**src/rtl/dma_arb_pkg.sv**
```systemverilog
// Shared types and defaults for the DMA arbiter slice.
package dma_arb_pkg;

  localparam int DEFAULT_NUM_REQ           = 3;
  localparam int DEFAULT_MEM_ADDRESS_WIDTH = 10;

  typedef enum logic [1:0] {
    IDLE  = 2'd0,
    ISSUE = 2'd1,
    WAIT  = 2'd2,
    DONE  = 2'd3
  } arb_state_e;

  // Keeps the owner index at least one bit wide even for a single requester.
  function automatic int owner_width(input int n);
    return (n > 1) ? $clog2(n) : 1;
  endfunction

endpackage

```
**src/rtl/dma_arbiter_if.sv**
```systemverilog
// Requester and DMA-engine signals of the arbiter; slave is the arbiter's view.
interface dma_arbiter_if
  import dma_arb_pkg::*;
#(
  parameter int NUM_REQ           = DEFAULT_NUM_REQ,
  parameter int MEM_ADDRESS_WIDTH = DEFAULT_MEM_ADDRESS_WIDTH
);

  localparam int OWNER_WIDTH = owner_width(NUM_REQ);

  logic [NUM_REQ-1:0]                         i_req;
  logic [NUM_REQ-1:0][MEM_ADDRESS_WIDTH-1:0]  i_req_addr;
  logic [NUM_REQ-1:0][MEM_ADDRESS_WIDTH-1:0]  i_req_count;
  logic [NUM_REQ-1:0]                         o_grant;
  logic [NUM_REQ-1:0]                         o_done;
  logic                                       o_dma_read;
  logic [MEM_ADDRESS_WIDTH-1:0]               o_dma_address;
  logic [MEM_ADDRESS_WIDTH-1:0]               o_dma_count;
  logic                                       i_dma_ready;
  logic                                       o_busy;
  logic [OWNER_WIDTH-1:0]                     o_owner;

  modport master (
    output i_req, i_req_addr, i_req_count, i_dma_ready,
    input  o_grant, o_done, o_dma_read, o_dma_address, o_dma_count, o_busy, o_owner
  );

  modport slave (
    input  i_req, i_req_addr, i_req_count, i_dma_ready,
    output o_grant, o_done, o_dma_read, o_dma_address, o_dma_count, o_busy, o_owner
  );

endinterface

```
**src/rtl/dma_arbiter_rr_select.sv**
```systemverilog
// Combinational round-robin picker: first set request at or after the start index.
module rr_select
  import dma_arb_pkg::*;
#(
  parameter int NUM_REQ     = DEFAULT_NUM_REQ,
  parameter int OWNER_WIDTH = owner_width(DEFAULT_NUM_REQ)
) (
  input  logic [NUM_REQ-1:0]     req,
  input  logic [OWNER_WIDTH-1:0] start,
  output logic                   valid,
  output logic [OWNER_WIDTH-1:0] winner
);

  logic [OWNER_WIDTH-1:0] pick;

  always_comb begin
    valid  = 1'b0;
    winner = '0;
    pick   = '0;
    for (int i = 0; i < NUM_REQ; i++) begin
      pick = OWNER_WIDTH'((int'(start) + i) % NUM_REQ);
      if (!valid && req[pick]) begin
        valid  = 1'b1;
        winner = pick;
      end
    end
  end

endmodule

```
**src/rtl/dma_arbiter.sv**
```systemverilog
// Shares one DMA engine among NUM_REQ requesters with round-robin arbitration.
module dma_arbiter
  import dma_arb_pkg::*;
#(
  parameter int NUM_REQ           = DEFAULT_NUM_REQ,
  parameter int MEM_ADDRESS_WIDTH = DEFAULT_MEM_ADDRESS_WIDTH
) (
  input  logic          clk,
  input  logic          rst_n,
  dma_arbiter_if.slave  bus
);

  localparam int OW = owner_width(NUM_REQ);

  arb_state_e                   state_q, state_d;
  logic [OW-1:0]                owner_q, owner_d;
  logic [OW-1:0]                ptr_q, ptr_d;
  logic [MEM_ADDRESS_WIDTH-1:0] addr_q, addr_d;
  logic [MEM_ADDRESS_WIDTH-1:0] count_q, count_d;
  logic [NUM_REQ-1:0]           grant_q, grant_d;
  logic [NUM_REQ-1:0]           done_vec;
  logic                         sel_valid;
  logic [OW-1:0]                sel_idx;

  rr_select #(
    .NUM_REQ     (NUM_REQ),
    .OWNER_WIDTH (OW)
  ) u_rr_select (
    .req    (bus.i_req),
    .start  (ptr_q),
    .valid  (sel_valid),
    .winner (sel_idx)
  );

  always_ff @(posedge clk or negedge rst_n) begin
    if (!rst_n) begin
      state_q <= IDLE;
      owner_q <= '0;
      ptr_q   <= '0;
      addr_q  <= '0;
      count_q <= '0;
      grant_q <= '0;
    end else begin
      state_q <= state_d;
      owner_q <= owner_d;
      ptr_q   <= ptr_d;
      addr_q  <= addr_d;
      count_q <= count_d;
      grant_q <= grant_d;
    end
  end

  always_comb begin
    state_d = state_q;
    owner_d = owner_q;
    ptr_d   = ptr_q;
    addr_d  = addr_q;
    count_d = count_q;
    grant_d = '0;
    case (state_q)
      IDLE: begin
        if (sel_valid) begin
          owner_d          = sel_idx;
          ptr_d            = (int'(sel_idx) == NUM_REQ - 1) ? '0 : OW'(sel_idx + 1'b1);
          addr_d           = bus.i_req_addr[sel_idx];
          count_d          = bus.i_req_count[sel_idx];
          grant_d[sel_idx] = 1'b1;
          // A zero-length request completes without ever touching the engine.
          state_d          = (bus.i_req_count[sel_idx] == '0) ? DONE : ISSUE;
        end
      end
      ISSUE:   state_d = WAIT;
      WAIT:    if (bus.i_dma_ready) state_d = DONE;
      DONE:    state_d = IDLE;
      default: state_d = IDLE;
    endcase
  end

  always_comb begin
    done_vec = '0;
    if (state_q == DONE) done_vec[owner_q] = 1'b1;
  end

  assign bus.o_grant       = grant_q;
  assign bus.o_done        = done_vec;
  assign bus.o_dma_read    = (state_q == ISSUE);
  assign bus.o_dma_address = addr_q;
  assign bus.o_dma_count   = count_q;
  assign bus.o_busy        = (state_q != IDLE);
  assign bus.o_owner       = owner_q;

endmodule
```
**src/flat_wrapper.sv**
```systemverilog
// flat-port wrapper written by rule: the top's interface ports become plain ports
module dma_arbiter_flat import dma_arb_pkg::*;
#(
  parameter int NUM_REQ           = DEFAULT_NUM_REQ,
  parameter int MEM_ADDRESS_WIDTH = DEFAULT_MEM_ADDRESS_WIDTH
)
  (clk, rst_n, bus_i_req, bus_i_req_addr, bus_i_req_count, bus_i_dma_ready, bus_o_grant, bus_o_done, bus_o_dma_read, bus_o_dma_address, bus_o_dma_count, bus_o_busy, bus_o_owner);
  dma_arbiter_if #(.NUM_REQ(NUM_REQ), .MEM_ADDRESS_WIDTH(MEM_ADDRESS_WIDTH)) bus_i ();
  input  logic clk;
  input  logic rst_n;
  input wire logic [$bits(bus_i.i_req)-1:0] bus_i_req;
  input wire logic [$bits(bus_i.i_req_addr)-1:0] bus_i_req_addr;
  input wire logic [$bits(bus_i.i_req_count)-1:0] bus_i_req_count;
  input wire logic [$bits(bus_i.i_dma_ready)-1:0] bus_i_dma_ready;
  output wire logic [$bits(bus_i.o_grant)-1:0] bus_o_grant;
  output wire logic [$bits(bus_i.o_done)-1:0] bus_o_done;
  output wire logic [$bits(bus_i.o_dma_read)-1:0] bus_o_dma_read;
  output wire logic [$bits(bus_i.o_dma_address)-1:0] bus_o_dma_address;
  output wire logic [$bits(bus_i.o_dma_count)-1:0] bus_o_dma_count;
  output wire logic [$bits(bus_i.o_busy)-1:0] bus_o_busy;
  output wire logic [$bits(bus_i.o_owner)-1:0] bus_o_owner;
  assign bus_i.i_req = bus_i_req;
  assign bus_i.i_req_addr = bus_i_req_addr;
  assign bus_i.i_req_count = bus_i_req_count;
  assign bus_i.i_dma_ready = bus_i_dma_ready;
  assign bus_o_grant = bus_i.o_grant;
  assign bus_o_done = bus_i.o_done;
  assign bus_o_dma_read = bus_i.o_dma_read;
  assign bus_o_dma_address = bus_i.o_dma_address;
  assign bus_o_dma_count = bus_i.o_dma_count;
  assign bus_o_busy = bus_i.o_busy;
  assign bus_o_owner = bus_i.o_owner;
  dma_arbiter #(.NUM_REQ(NUM_REQ), .MEM_ADDRESS_WIDTH(MEM_ADDRESS_WIDTH)) u_core (.clk(clk), .rst_n(rst_n), .bus(bus_i));
endmodule
```
**config.mk**
```make
export PLATFORM = asap7
export DESIGN_NAME = dma_arbiter_flat
export DESIGN_NICKNAME = d
export VERILOG_FILES = /design/src/rtl/dma_arb_pkg.sv /design/src/rtl/dma_arbiter_if.sv /design/src/rtl/dma_arbiter_rr_select.sv /design/src/rtl/dma_arbiter.sv /design/src/flat_wrapper.sv
export SDC_FILE = /design/constraint.sdc
export NUM_CORES = 1
export LEC_CHECK = 0
export BUFFER_PORTS_ARGS = -buffer_cell BUFx2_ASAP7_75t_R
export CAP_MARGIN = 30
export CORE_MARGIN = 1
export CORE_UTILIZATION = 55
export CORNER = WC
export DETAILED_ROUTE_END_ITERATION = 6
export PLACE_DENSITY = 0.95
export SLEW_MARGIN = 20
export SYNTH_ARGS = -nofsm -noshare
export SYNTH_HDL_FRONTEND = slang
export SYNTH_SLANG_ARGS = --single-unit
export TNS_END_PERCENT = 30
```
**constraint.sdc**
```tcl
# times in ps, capacitances in fF
create_clock -name clk -period 713 [get_ports clk]
set_input_delay 0 -clock clk [delete_from_list [all_inputs] [get_ports clk]]
set_output_delay 0 -clock clk [all_outputs]
set_load 10 [all_outputs]
```
**asap7_excerpts/config.mk**
```make
# From asap7/config.mk (excerpt)
# The design's config.mk overrides what is set with ?=.
export DONT_USE_CELLS          = *x1p*_ASAP7* *xp*_ASAP7*
export DONT_USE_CELLS          += SDF* ICG*
export IO_PLACER_H             ?= M4
export IO_PLACER_V             ?= M5
export PLACE_DENSITY ?= 0.60
export MIN_ROUTING_LAYER       ?= M2
export MIN_CLK_ROUTING_LAYER   ?= M4
export MAX_ROUTING_LAYER       ?= M7
```
**asap7_excerpts/tech.lef**
```lef
# From asap7/lef/asap7_tech_1x_201209.lef (excerpt)
LAYER M2
  TYPE ROUTING ;
  DIRECTION HORIZONTAL ;
  WIDTH 0.018 ;
  PITCH 0.045 0.036 ;
END M2
LAYER M3
  TYPE ROUTING ;
  DIRECTION VERTICAL ;
  PITCH 0.036 ;
  WIDTH 0.018 ;
END M3
LAYER M4
  TYPE ROUTING ;
  DIRECTION HORIZONTAL ;
  PITCH 0.048 ;
  WIDTH 0.024 ;
END M4
LAYER M5
  TYPE ROUTING ;
  DIRECTION VERTICAL ;
  PITCH 0.048 ;
  WIDTH 0.024 ;
END M5
LAYER M6
  TYPE ROUTING ;
  DIRECTION HORIZONTAL ;
  PITCH 0.064 ;
  WIDTH 0.032 ;
END M6
LAYER M7
  TYPE ROUTING ;
  DIRECTION VERTICAL ;
  PITCH 0.064 ;
  WIDTH 0.032 ;
  TYPE ROUTING ;
  DIRECTION VERTICAL ;
END M7
# From asap7/lef/asap7sc7p5t_28_R_1x_220121a.lef (excerpt)
SITE asap7sc7p5t
  CLASS CORE ;
  SIZE 0.054 BY 0.270 ;
END asap7sc7p5t
```
**asap7_excerpts/setRC.tcl**
```tcl
# From asap7/setRC.tcl (excerpt)
# kohm/um and fF/um, for estimates until the routed wires are extracted.
set_layer_rc -layer M2 -resistance 4.62311E-02 -capacitance 1.84542E-01
set_layer_rc -layer M3 -resistance 3.63251E-02 -capacitance 1.53955E-01
set_layer_rc -layer M4 -resistance 2.03083E-02 -capacitance 1.89434E-01
set_layer_rc -layer M5 -resistance 1.93005E-02 -capacitance 1.71593E-01
set_layer_rc -layer M6 -resistance 1.18619E-02 -capacitance 1.76146E-01
set_layer_rc -layer M7 -resistance 1.25311E-02 -capacitance 1.47030E-01
set_wire_rc -signal -resistance 3.23151E-02 -capacitance 1.73323E-01
set_wire_rc -clock -resistance 5.13971E-02 -capacitance 1.44549E-01
```
**asap7_excerpts/cells.lib**
```liberty
/* An excerpt, not the whole library; the values are those that the flow read. It holds, for a
   selection of cell families, the type with the most instances after synthesis of run 1. Some cells
   of the worst setup path after synthesis of run 1 are included. Some of that path's arcs have
   their delay table, with only the index points near the path's slews and loads. The other tables
   are samples, cut to their first index points. All files have the units and conditions of the
   first. Other cells, attributes and tables are omitted. */
/* asap7/lib/NLDM/asap7sc7p5t_AO_RVT_SS_nldm_211120.lib.gz */
library (asap7sc7p5t_AO_RVT_SS_nldm_211120) {
  delay_model : table_lookup;
  capacitive_load_unit (1,ff);
  leakage_power_unit : "1pW";
  time_unit : "1ps";
  voltage_unit : "1V";
  nom_temperature : 100;
  nom_voltage : 0.63;
  operating_conditions (PVT_0P63V_100C) {
    process : 1;
    temperature : 100;
    voltage : 0.63;
  }
  lu_table_template (delay_template_7x7_x1) {
    variable_1 : input_net_transition;
    variable_2 : total_output_net_capacitance;
  }
  cell (AO21x1_ASAP7_75t_R) {
    area : 0.08748;
    leakage_power () {
      value : 1595.57;
    }
    pin (Y) {
      direction : output;
      function : "(A1 * A2) + (B)";
    }
    pin (A1) {
      direction : input;
      capacitance : 0.514506;
      rise_capacitance : 0.514506;
      fall_capacitance : 0.50706;
    }
    pin (A2) {
      direction : input;
      capacitance : 0.528252;
      rise_capacitance : 0.528014;
      fall_capacitance : 0.528252;
    }
    pin (B) {
      direction : input;
      capacitance : 0.529141;
      rise_capacitance : 0.525341;
      fall_capacitance : 0.529141;
    }
  }
  cell (AO31x2_ASAP7_75t_R) {
    area : 0.23328;
    pin (Y) {
      direction : output;
      function : "(A1 * A2 * A3) + (B)";
      timing () {
        related_pin : "A1";
        timing_sense : positive_unate;
        timing_type : combinational;
        cell_rise (delay_template_7x7_x1) {
          index_1 ("10, 20, 40, 80");
          index_2 ("1.44, 2.88");
          values ( \
            "31.159, 36.9426", \
            "34.2396, 39.9936", \
            "40.0748, 45.8327", \
            "48.9827, 54.8995" \
          );
        }
      }
    }
    pin (A1) {
      direction : input;
      capacitance : 1.02485;
      rise_capacitance : 1.01623;
      fall_capacitance : 1.02485;
    }
    pin (A2) {
      direction : input;
      capacitance : 0.952211;
      rise_capacitance : 0.952211;
      fall_capacitance : 0.949866;
    }
    pin (A3) {
      direction : input;
      capacitance : 0.942882;
      rise_capacitance : 0.942882;
      fall_capacitance : 0.938257;
    }
    pin (B) {
      direction : input;
      capacitance : 0.85922;
      rise_capacitance : 0.85922;
      fall_capacitance : 0.8588;
    }
  }
}
/* asap7/lib/NLDM/asap7sc7p5t_INVBUF_RVT_SS_nldm_220122.lib.gz */
library (asap7sc7p5t_INVBUF_RVT_SS_nldm_211120) {
  lu_table_template (delay_template_7x7_x1) {
    variable_1 : input_net_transition;
    variable_2 : total_output_net_capacitance;
  }
  cell (BUFx6f_ASAP7_75t_R) {
    area : 0.1458;
    pin (Y) {
      direction : output;
      function : "A";
      timing () {
        related_pin : "A";
        timing_sense : positive_unate;
        timing_type : combinational;
        cell_fall (delay_template_7x7_x1) {
          index_1 ("10, 20");
          index_2 ("2.88, 5.76, 11.52");
          values ( \
            "25.3251, 28.6431, 34.2268", \
            "28.8082, 32.1925, 37.8381" \
          );
        }
      }
    }
    pin (A) {
      direction : input;
      capacitance : 1.11924;
      rise_capacitance : 1.11924;
      fall_capacitance : 1.11802;
    }
  }
  cell (INVx1_ASAP7_75t_R) {
    area : 0.04374;
    leakage_power () {
      value : 707.158;
    }
    pin (Y) {
      direction : output;
      function : "!A";
    }
    pin (A) {
      direction : input;
      capacitance : 0.578766;
      rise_capacitance : 0.578766;
      fall_capacitance : 0.578112;
    }
  }
  cell (INVx5_ASAP7_75t_R) {
    area : 0.10206;
    pin (Y) {
      direction : output;
      function : "!A";
      timing () {
        related_pin : "A";
        timing_sense : negative_unate;
        timing_type : combinational;
        cell_fall (delay_template_7x7_x1) {
          index_1 ("40, 80, 160");
          index_2 ("2.88, 5.76, 11.52");
          values ( \
            "15.9376, 21.0654, 28.5784", \
            "21.3861, 28.4184, 39.0966", \
            "28.6579, 38.5267, 53.4455" \
          );
        }
      }
    }
    pin (A) {
      direction : input;
      capacitance : 2.69779;
      rise_capacitance : 2.69779;
      fall_capacitance : 2.69494;
    }
  }
}
/* asap7/lib/NLDM/asap7sc7p5t_OA_RVT_SS_nldm_211120.lib.gz */
library (asap7sc7p5t_OA_RVT_SS_nldm_211120) {
  power_lut_template (power_template_7x7_x1) {
    variable_1 : input_transition_time;
    variable_2 : total_output_net_capacitance;
  }
  cell (OA211x2_ASAP7_75t_R) {
    area : 0.11664;
    leakage_power () {
      value : 2244.72;
    }
    pin (Y) {
      direction : output;
      function : "(A1 * B * C) + (A2 * B * C)";
      internal_power () {
        related_pin : "C";
        when : "(!A1 * A2 * B)";
        rise_power (power_template_7x7_x1) {
          index_1 ("5, 10, 20");
          index_2 ("1.44, 2.88");
          values ( \
            "0.144204, 0.147983", \
            "0.143526, 0.147316", \
            "0.142332, 0.146423" \
          );
        }
      }
    }
    pin (A1) {
      direction : input;
      capacitance : 0.452518;
      rise_capacitance : 0.450054;
      fall_capacitance : 0.452518;
    }
    pin (A2) {
      direction : input;
      capacitance : 0.481403;
      rise_capacitance : 0.481403;
      fall_capacitance : 0.480953;
    }
    pin (B) {
      direction : input;
      capacitance : 0.364942;
      rise_capacitance : 0.364942;
      fall_capacitance : 0.359935;
    }
    pin (C) {
      direction : input;
      capacitance : 0.375156;
      rise_capacitance : 0.375156;
      fall_capacitance : 0.368269;
    }
  }
}
/* asap7/lib/NLDM/asap7sc7p5t_SEQ_RVT_SS_nldm_220123.lib */
library (asap7sc7p5t_SEQ_RVT_SS_nldm_220123) {
  power_lut_template (passive_power_template_7x1) {
    variable_1 : input_transition_time;
  }
  cell (DFFASRHQNx1_ASAP7_75t_R) {
    area : 0.37908;
    leakage_power () {
      value : 4004.39;
    }
    pin (QN) {
      direction : output;
      function : "IQN";
    }
    pin (CLK) {
      direction : input;
      capacitance : 0.433982;
      rise_capacitance : 0.433982;
      fall_capacitance : 0.433396;
      internal_power () {
        when : "(!D * !RESETN * !SETN * !QN)";
        rise_power (passive_power_template_7x1) {
          index_1 ("5, 10, 20");
          values ( \
            "0.212268, 0.210696, 0.208206" \
          );
        }
      }
    }
    pin (D) {
      direction : input;
      capacitance : 0.527811;
      rise_capacitance : 0.527811;
      fall_capacitance : 0.521693;
    }
    pin (RESETN) {
      direction : input;
      capacitance : 0.704025;
      rise_capacitance : 0.704025;
      fall_capacitance : 0.701066;
    }
    pin (SETN) {
      direction : input;
      capacitance : 1.02641;
      rise_capacitance : 1.02641;
      fall_capacitance : 1.0259;
    }
    ff (IQN,IQNN) {
      clear : "!SETN";
      clocked_on : "CLK";
      next_state : "!D";
      preset : "!RESETN";
    }
  }
}
/* asap7/lib/NLDM/asap7sc7p5t_SIMPLE_RVT_SS_nldm_211120.lib.gz */
library (asap7sc7p5t_SIMPLE_RVT_SS_nldm_211120) {
  lu_table_template (delay_template_7x7_x1) {
    variable_1 : input_net_transition;
    variable_2 : total_output_net_capacitance;
  }
  cell (AND5x2_ASAP7_75t_R) {
    area : 0.2916;
    pin (Y) {
      direction : output;
      function : "(A * B * C * D * E)";
      timing () {
        related_pin : "C";
        timing_sense : positive_unate;
        timing_type : combinational;
        cell_rise (delay_template_7x7_x1) {
          index_1 ("20, 40, 80");
          index_2 ("5.76, 11.52");
          values ( \
            "74.7982, 95.4919", \
            "79.0701, 99.7352", \
            "86.6662, 107.408" \
          );
        }
      }
    }
    pin (A) {
      direction : input;
      capacitance : 0.930814;
      rise_capacitance : 0.92823;
      fall_capacitance : 0.930814;
    }
    pin (B) {
      direction : input;
      capacitance : 0.885103;
      rise_capacitance : 0.885103;
      fall_capacitance : 0.854227;
    }
    pin (C) {
      direction : input;
      capacitance : 0.912315;
      rise_capacitance : 0.912315;
      fall_capacitance : 0.880803;
    }
    pin (D) {
      direction : input;
      capacitance : 0.881985;
      rise_capacitance : 0.881985;
      fall_capacitance : 0.84316;
    }
    pin (E) {
      direction : input;
      capacitance : 0.86807;
      rise_capacitance : 0.86807;
      fall_capacitance : 0.830195;
    }
  }
}
```
* Word level (Yosys, flattened, before mapping) *
Index checks and enable logic that the tools add are counted.
W data, S select, Z words.

word-level totals
  register bits = 29
  input port bits = 66
  output and inout port bits = 30

cells by class
  add/subtract/negate cells = 3
  div/mod/pow operators = 3
  order comparisons = 7
  equal/unequal tests = 6
  multiplexer cells = 28
  reductions and logical operators = 11

operators by type and width
  operator                 count
  $mod A32 B3 Y32 const B  2
  $bmux W10 S2             2
  $mod A3 B3 Y32 const B   1
  $mux W10                 2
  $lt A2 B3 Y1 const B     5
  $mux W2                  7
  $logic_not A10 Y1        1
  $mux W3                  3
  $mux W1                  8
  $pmux W2 S4              1
  $bmux W1 S2              3
  $eq A2 B2 Y1 const B     3
  $demux W1 S2             2
  $ge A2 B1 Y1 const B     2
  $logic_and A1 B1 Y1      4
  $reduce_and A2 Y1        2
  $add A2 B1 Y3 const B    1
  $add A2 B2 Y3 const B    1
  $add A2 B1 Y2 const B    1
  $eq A2 B1 Y1 const B     1
  $logic_not A1 Y1         2
  $logic_not A2 Y1         1
  $ne A2 B1 Y1 const B     1
  $ne A2 B2 Y1 const B     1
  $reduce_bool A2 Y1       1

* Depth between registers and ports, before layout *
Gate-level depths: netlist of run 1.

  word-level depth = 16
  mapped depth = 8

* Modules after synthesis *
Synthesis of run 1 repeated with hierarchy kept, for this count alone.

unflattened totals
  cell total of the unflattened synthesis = 195
  area total of the unflattened synthesis = 26.521 um2

modules (own cells, without submodules)
  module       times used  cells an instance  area an instance (um2)  sequential area each (um2)
  dma_arbiter  1           185                25.544                  10.993
  rr_select    1           10                 0.977                   0.000

* Least setup slack after synthesis of run 1 *
No wires, ideal clock.

  path kind = reg-to-reg
  start = reg u_core.ptr_q[1]
  end = reg u_core.state_q[1]
  setup time = 34.4 ps
  data arrival time = 447.0 ps
  required time = 678.6 ps
  slack = 231.6 ps
  cell stages (with the launch flop) = 9
  period minus slack after synthesis = 481.4 ps
  cell sequence = DFFASRHQNx1 INVx5 AO22x2 BUFx6f OAI21x1 BUFx6f AO31x2 AND5x2 AO31x2

on the way
  longest elaborated chain between the ends = 16

RTL lines
  element                                                   RTL line           source
  start, declared                                           dma_arbiter.sv:17  logic [OW-1:0] ptr_q, ptr_d;
  start signal, assigned                                    dma_arbiter.sv:46  ptr_q <= ptr_d;
  branches (longest 16 deep; another with $mod A32 B3 Y32)  --
  end signal, assigned                                      dma_arbiter.sv:44  state_q <= state_d;
  end, declared                                             dma_arbiter.sv:15  arb_state_e state_q, state_d;

Parallel ways; which one is timed is not known. The select of a mux whose other input is x is not followed.
A chain may end at the register's enable or synchronous reset.

* Final worst setup path of run 1 *
  start = reg u_core.ptr_q[1]
  end = reg u_core.addr_q[0], in the netlist u_core.bus.o_dma_address[0]

on the way
  longest elaborated chain between the ends = 12

RTL lines
  element                                                   RTL line           source
  branches (longest 12 deep; another with $mod A32 B3 Y32)  --
  end signal, assigned                                      dma_arbiter.sv:47  addr_q <= addr_d;
  end, declared                                             dma_arbiter.sv:18  logic [MEM_ADDRESS_WIDTH-1:0] addr_q, addr_d;

Parallel ways; which one is timed is not known. The select of a mux whose other input is x is not followed.

* The excerpt's cells in the synthesized netlist of run 1 *
instances and area
  cell                           count  area (um2)
  INVx1                          34     1.487
  AO21x1                         29     2.537
  DFFASRHQNx1                    28     10.614
  OA211x2                        26     3.033
  AO31x2                         8      1.866
  BUFx6f                         5      0.729
  AND5x2                         2      0.583
  INVx5                          1      0.102
  types not in the excerpt (23)  103    10.687
  total                          236    31.639

* Cell delays on the worst setup path before layout of run 1 *
No wires, ideal clock.

launch
  path kind = reg-to-reg
  clock arrival at the launching flip-flop = 0.0 ps

arc by arc
  cell         timing arc  edges       input transition (ps)  output load (fF)  arc delay (ps)
  DFFASRHQNx1  CLK->QN     rise->rise  0.0                    4.22              105.6
  INVx5        A->Y        rise->fall  80.2                   4.08              24.3
  AO22x2       A2->Y       fall->fall  26.2                   1.12              43.3
  BUFx6f       A->Y        fall->fall  17.0                   4.78              30.0
  OAI21x1      A2->Y       fall->rise  15.4                   7.51              61.0
  BUFx6f       A->Y        rise->rise  116.5                  8.51              55.3
  AO31x2       A1->Y       rise->rise  29.6                   1.84              38.6
  AND5x2       C->Y        rise->rise  23.1                   0.94              58.2
  AO31x2       A3->Y       rise->rise  22.4                   0.53              30.8

end of the path
  data arrival time = 447.0 ps
  required time = 678.6 ps
  slack = 231.6 ps

==> results of run 1 <==
## through the flow
step                instances  setup WS, ps  util, %
CTS                       434           123     77.6
global route              435           102     77.8
global placement          398           164     72.8
finish                    435           122     77.8
detailed placement        398           150     72.8
floorplan                 263           232        -
## routing by layer
layer,global-route usage (%),vias to the layer above,part of all wire [%]
M1,-,1086,-
M2,22.3,1484,29
M3,22.3,286,48
M4,3.92,67,15
M5,4.43,2,7.4
M6,0.291,0,0.12
M7,0,-,0
## Yosys cell counts (all sizes together), types with 2 or more instances
master | n | area [um2]
INV | 36 | 1.66
AO31 | 8 | 1.87
DFFASRHQN | 28 | 10.6
OR2 | 6 | 0.700
AOI22 | 7 | 1.02
NOR2 | 8 | 0.758
OAI21 | 9 | 1.05
AO21 | 29 | 2.54
OA21 | 7 | 0.714
AO221 | 7 | 1.02
OA211 | 26 | 3.03
AND2 | 25 | 2.19
BUF | 17 | 1.69
AND5 | 2 | 0.583
AND3 | 7 | 0.627
AO22 | 2 | 0.277
NAND2 | 6 | 0.525
## path summary, 6_finish.rpt
path | from | end | slack [ps] | depth (start not counted)
hold / removal | bus_i_req_count[5] | u_core.bus.o_dma_count[5]$_DFFE_PN0P_ | 5 | 5
setup / recovery | u_core.ptr_q[1]$_DFFE_PN0P_ | u_core.bus.o_dma_address[0]$_DFFE_PN0P_ | 122 | 8
hold reg to reg | u_core.bus.o_dma_address[9]$_DFFE_PN0P_ | u_core.bus.o_dma_address[9]$_DFFE_PN0P_ | 99 | 2
min in group asynchronous | rst_n | u_core.ptr_q[1]$_DFFE_PN0P_ | 7 | 4
max in group asynchronous | rst_n | u_core.bus.o_dma_count[4]$_DFFE_PN0P_ | 646 | 4
setup reg to reg | u_core.ptr_q[1]$_DFFE_PN0P_ | u_core.bus.o_dma_address[0]$_DFFE_PN0P_ | 122 | 8
## layout make-up
type	count	area (um2)	share of cell area, %
clock buffer	3	0.219	0.514
multi-input combinational	154	17.6	41.4
tie	28	1.22	2.88
timing repair buffer	131	9.55	22.4
sequential	28	10.6	24.9
clock inverter	1	0.0729	0.171
inverter	36	1.66	3.91
tap	54	1.57	3.70
## worst max-delay path: stages, from the launching register on
cell and delay (ps):
DFFASRHQNx1 168, INVx5 35, AO22x2 61, OAI21x1 113
BUFx2 74, NOR2x2 29, AND2x2 42, AO221x1 46
BUFx2 31
## sequential cells by signal (all words and copies together) (netlist names)
register	cells
u_core.bus.o_dma_count	10
u_core.bus.o_grant	3
u_core.bus.o_owner	1
u_core.bus.o_dma_address	10
u_core.ptr_q	2
u_core.state_q	2
## power by group through the flow
stage / combinational, W / sequential (W) / clock, W
floorplan: 0.000177 / 0.0000669 / 0
finish: 0.000209 / 0.0000731 / 0.0000149
detailed placement: 0.000199 / 0.0000739 / 0
global placement: 0.000197 / 0.0000737 / 0
CTS: 0.000207 / 0.0000727 / 0.0000148
global route: 0.000215 / 0.0000740 / 0.0000159
## repair_timing
action                                 4_1_cts  5_1_grt
setup buffers                                0        0
endpoints found under the hold margin       37        1
hold buffers                                32        1
## kinds of logic after synthesis
group	count (synthesis)	synth area share (%)
AOI/OAI and AO/OA	97	37.4
buffers and inverters	53	10.6
and+or+nand+nor	56	17.8
DFF	28	33.5
other	1	0.138
xor gates and xnor gates	1	0.507
==> out/metrics.cfg, run 1 <==
[cells_and_area]
fin_nets=448
final_cell_mix=134 x BUFx2, 34 x INVx1, 29 x AO21x1
final_common_cell=BUFx2
syn2layout_area_growth_pct=34.5
drive_gt1_share_pct=56.4
nFillCells=250
stdcell_area_um2=42.5
diodes=0

[detailed_routing]
vias_per_cell=6.72
postRouteAntennaNets=0
dr.pass1.iters=3
wirelength_m2_um=237
dr_wl_m4_um=119
post_drt_wl_per_cell_um=1.85
drt_wl_total_um=806
drt_iter0_markers=68
drc_errors=0
wl_m3_um=387
vias=2925

[floorplanning]
initial_utilization_pct=57.8
dieArea_um2=91.9
design.core.area_um2=54.7
io_pins=96
die_x_um=9.58
fp.dieH_um=9.58
rows=27

[setup_path]
critPathCaptureType=flop
crit_type=reg -> reg
worstPathRequired_ps=804
critPathLaunchType=flop
worstPathArrival_ps=682
worstPathMaxFanout=17

[pwr]
clockPowerShare_pct=5.0
p_per_area_nw_per_um2=6970
p_comb_share_pct=70.4
p_int_w=0.000142
swShare_pct=52.1
p_sw_w=0.000155
ir_drop_v=0.00197
p_leak_nw=424
p_seq_share_pct=24.6
total_power_w=0.000297

[timing]
final.setup.tns_ps=0
tightest_slew_ps=227
whs_ps=4.87
fin_crit_sh_pct=82.9
setup_violations=0
fin_skew_ps=11.3
slew_viol_final=0
period_needed_ps=591
slew_headroom_pct=28.9
rsz0062_at_grt=false
max_freq_mhz=1690
final-hold-violation-count=0

[logic_synthesis]
synth_seq_area_share_pct=33.5
synthFlopType=DFFASRHQNx1
synth_async_sr_flop_share_pct=100
yosysWarningCount=1
syn_area_per_cell_um2=0.134
synth-seq-cells=28
synth_cells=236
ys_types=31
synth_area_um2=31.6

[grt]
grt_pass1_vias=2757
grt_max_degree=29
grt_usage_pct=10.9
grt_overflow=0
grt_pass1_wl_um=1260

[clock_tree]
cts-htree-levels=1
clock-root-buffer=BUFx2
cts_sinks=28
numCtsBuffers=3
cts_resized=0
clock_path_buffers=2
clk_latency_ps=79
clkSlewWorstSetupHoldPaths_ps=78
tritoncts=done

[job]
drv_cap=0

[placement]
dp_hpwl_um=611
gp_congestion=0.527
io_buffers=95
post_dp_cell_area_um2=39.8

[status]
status=finished, final reports clean

[min_path]
min_path_type=in -> reg

Note: power is estimated with default switching activity, not from simulation.
==> run 2, diff against run 1 <==
- CORE_UTILIZATION: 55 -> 46
- PLACE_DENSITY: 0.95 -> 0.88
- clock period: 713 -> 500 ps (I/O delays scaled with it)
==> run 2 against run 1 <==
Critical path type unchanged. Wire length is 1.7% lower. Largest power group unchanged. Highest routed layer is now M5. Cell count is 1.4% higher. Critical path depth stayed put. Hold slack worse by 1.7 ps. Flip-flop and latch count stayed put. Core utilization is 14 points lower. Die area is 15% higher. Worst setup slack worse by 96 ps. Register-to-register slack worse by 96 ps. Combinational power is 45% higher. Total power is 42% higher.
==> out/metrics.cfg, run 2 (synthesis gave the netlist of run 1 again) <==
[status]
status=finished, final reports clean

[floorplanning]
fp.dieH_um=10.3  ; +7.4%
dieArea_um2=106  ; +15%
die_x_um=10.3  ; +7.4%
initial_utilization_pct=47.3  ; -11 points
io_pins=96  ; unchanged
design.core.area_um2=66.9  ; +22%
rows=30  ; +11%

[timing]
period_needed_ps=474  ; -117 ps
slew_viol_final=0  ; unchanged
max_freq_mhz=2110  ; +25%
setup_ws_ps=25.9  ; -95.6 ps
final.setup.tns_ps=0  ; unchanged
rsz0062_at_grt=false
fin_crit_sh_pct=94.8  ; +12 points
whs_ps=3.14  ; -1.73 ps
slew_headroom_pct=41.0  ; +12 points
fin_skew_ps=6.61  ; -4.74 ps
final-hold-violation-count=0  ; unchanged
tightest_slew_ps=189  ; -38.6 ps
setup_violations=0  ; unchanged

[clock_tree]
tritoncts=done
cts_setup_buffers=0  ; unchanged
cts_resized=0  ; unchanged
clock-root-buffer=BUFx2
numCtsBuffers=3  ; unchanged
clock_path_buffers=2  ; unchanged
cts-htree-levels=1  ; unchanged
cts_sinks=28  ; unchanged
clkSlewWorstSetupHoldPaths_ps=68  ; -10 ps
clk_latency_ps=74  ; -4 ps
cts_hold_buffers=26  ; -19%

[setup_path]
r2r_cells=8  ; unchanged
critPathLaunchType=flop
worstPathRequired_ps=552  ; -252 ps
ff2ff_setup_slack_ps=26  ; -96 ps
crit_type=reg -> reg
critPathCaptureType=flop
timing.rr.start=u_core.ptr_q[1]$_DFFE_PN0P_
r2r-end=u_core.bus.o_dma_address[4]$_DFFE_PN0P_
worstPathMaxFanout=8  ; -9
worstPathArrival_ps=526  ; -157 ps

[placement]
post-place-ws_ps=44.5  ; -105 ps
io_buffers=95  ; unchanged
dp_hpwl_um=630  ; +3.0%
gp_congestion=0.536  ; +1.7%

[pwr]
ir_drop_v=0.00326  ; +65%
p_per_area_nw_per_um2=9870  ; +42%
p_leak_nw=427  ; +0.60%

[detailed_routing]
wirelength_m2_um=272  ; +15%
drt_wl_total_um=792  ; -1.7%
postRouteAntennaNets=0  ; unchanged
dr_wl_m4_um=94  ; -21%
drc_errors=0  ; unchanged
dr.pass1.iters=4  ; +1
wl_m3_um=371  ; -4.1%
vias_per_cell=6.41  ; -4.7%
post_drt_wl_per_cell_um=1.80  ; -3.1%
drt_iter0_markers=66  ; -2.9%
vias=2825  ; -3.4%

[grt]
grt_pass1_wl_um=1270  ; +0.71%
grt_usage_pct=9.15  ; -1.7 points
grt_overflow=0  ; unchanged
grt_pass1_vias=2671  ; -3.1%
grt_max_degree=29  ; unchanged

[cells_and_area]
diodes=0  ; unchanged
fin_nets=449  ; +0.22%
nFillCells=380  ; +52%
drive_gt1_share_pct=56.4  ; unchanged
final_cell_mix=133 x BUFx2, 34 x INVx1, 29 x AO21x1
final_common_cell=BUFx2
syn2layout_area_growth_pct=35.3

[min_path]
min_path_type=in -> reg
min_from=bus_i_req_addr[13]
hold-path-endpoint=u_core.bus.o_dma_address[3]$_DFFE_PN0P_
hold_depth=4  ; -1

[job]
drv_cap=0  ; unchanged

==> run 2: cell type report <==
| type | instances | area (um2) | area share, % |
|---|---|---|---|
| Clock buffer | 3 | 0.219 | 0.511 |
| Inverter | 36 | 1.66 | 3.88 |
| Multi-Input combinational cell | 154 | 17.6 | 41.2 |
| Sequential cell | 28 | 10.6 | 24.8 |
| Tap cell | 60 | 1.75 | 4.09 |
| Tie cell | 28 | 1.22 | 2.86 |
| Timing Repair Buffer | 132 | 9.71 | 22.7 |
==> run 2: through the flow <==
| stage | instances | utilization [%] | power [W] | area (um2) |
|---|---|---|---|---|
| after detailed placement | 410 | 60.6 | 0.000394 | 40.5 |
| final | 441 | 64.0 | 0.000422 | 42.8 |
| after global placement | 410 | 60.6 | 0.000391 | 40.5 |
| after global routing | 441 | 64.0 | 0.000437 | 42.8 |
| after floorplan | 263 | - | 0.000348 | 32.8 |
| after CTS | 439 | 63.7 | 0.000423 | 42.7 |
==> run 2: routing by layer <==
layer  global-route usage [%]  up-vias  share of wire [%]
M7                          0        -                  0
M6                          0        0                  0
M5                       4.17        0                6.8
M4                       2.21       53                 12
M3                       17.8      224                 47
M2                       20.6     1461                 34
M1                          -     1087                  -
==> run 2: worst max-delay path by stage <==
stage	to	startpoint	cells after the start
floorplan	u_core.state_q[1]$_DFFE_PN0P_	u_core.ptr_q[1]$_DFFE_PN0P_	8
global placement	u_core.state_q[1]$_DFFE_PN0P_	u_core.ptr_q[1]$_DFFE_PN0P_	6
detailed placement	u_core.state_q[1]$_DFFE_PN0P_	u_core.ptr_q[1]$_DFFE_PN0P_	7
CTS	u_core.bus.o_dma_address[5]$_DFFE_PN0P_	u_core.ptr_q[1]$_DFFE_PN0P_	8
global route	u_core.bus.o_dma_address[4]$_DFFE_PN0P_	u_core.ptr_q[1]$_DFFE_PN0P_	8
finish	u_core.bus.o_dma_address[4]$_DFFE_PN0P_	u_core.ptr_q[1]$_DFFE_PN0P_	8
==> run 2: where the power goes <==
group / switching, W / leakage (nW) / internal (W)
Clock: 0.0000142 / 2.83 / 0.00000489
Combinational: 0.000191 / 359 / 0.000113
Sequential: 0.0000133 / 64.5 / 0.0000861
Total: 0.000218 / 427 / 0.000204
==> run 2: critical path, stage by stage, from the launching register on <==
cell and delay, ps:
DFFASRHQNx1 139, INVx5 29, AO21x1 36, AO21x1 59
BUFx2 60, AND2x2 38, AO21x1 24, AO221x1 36
BUFx2 27
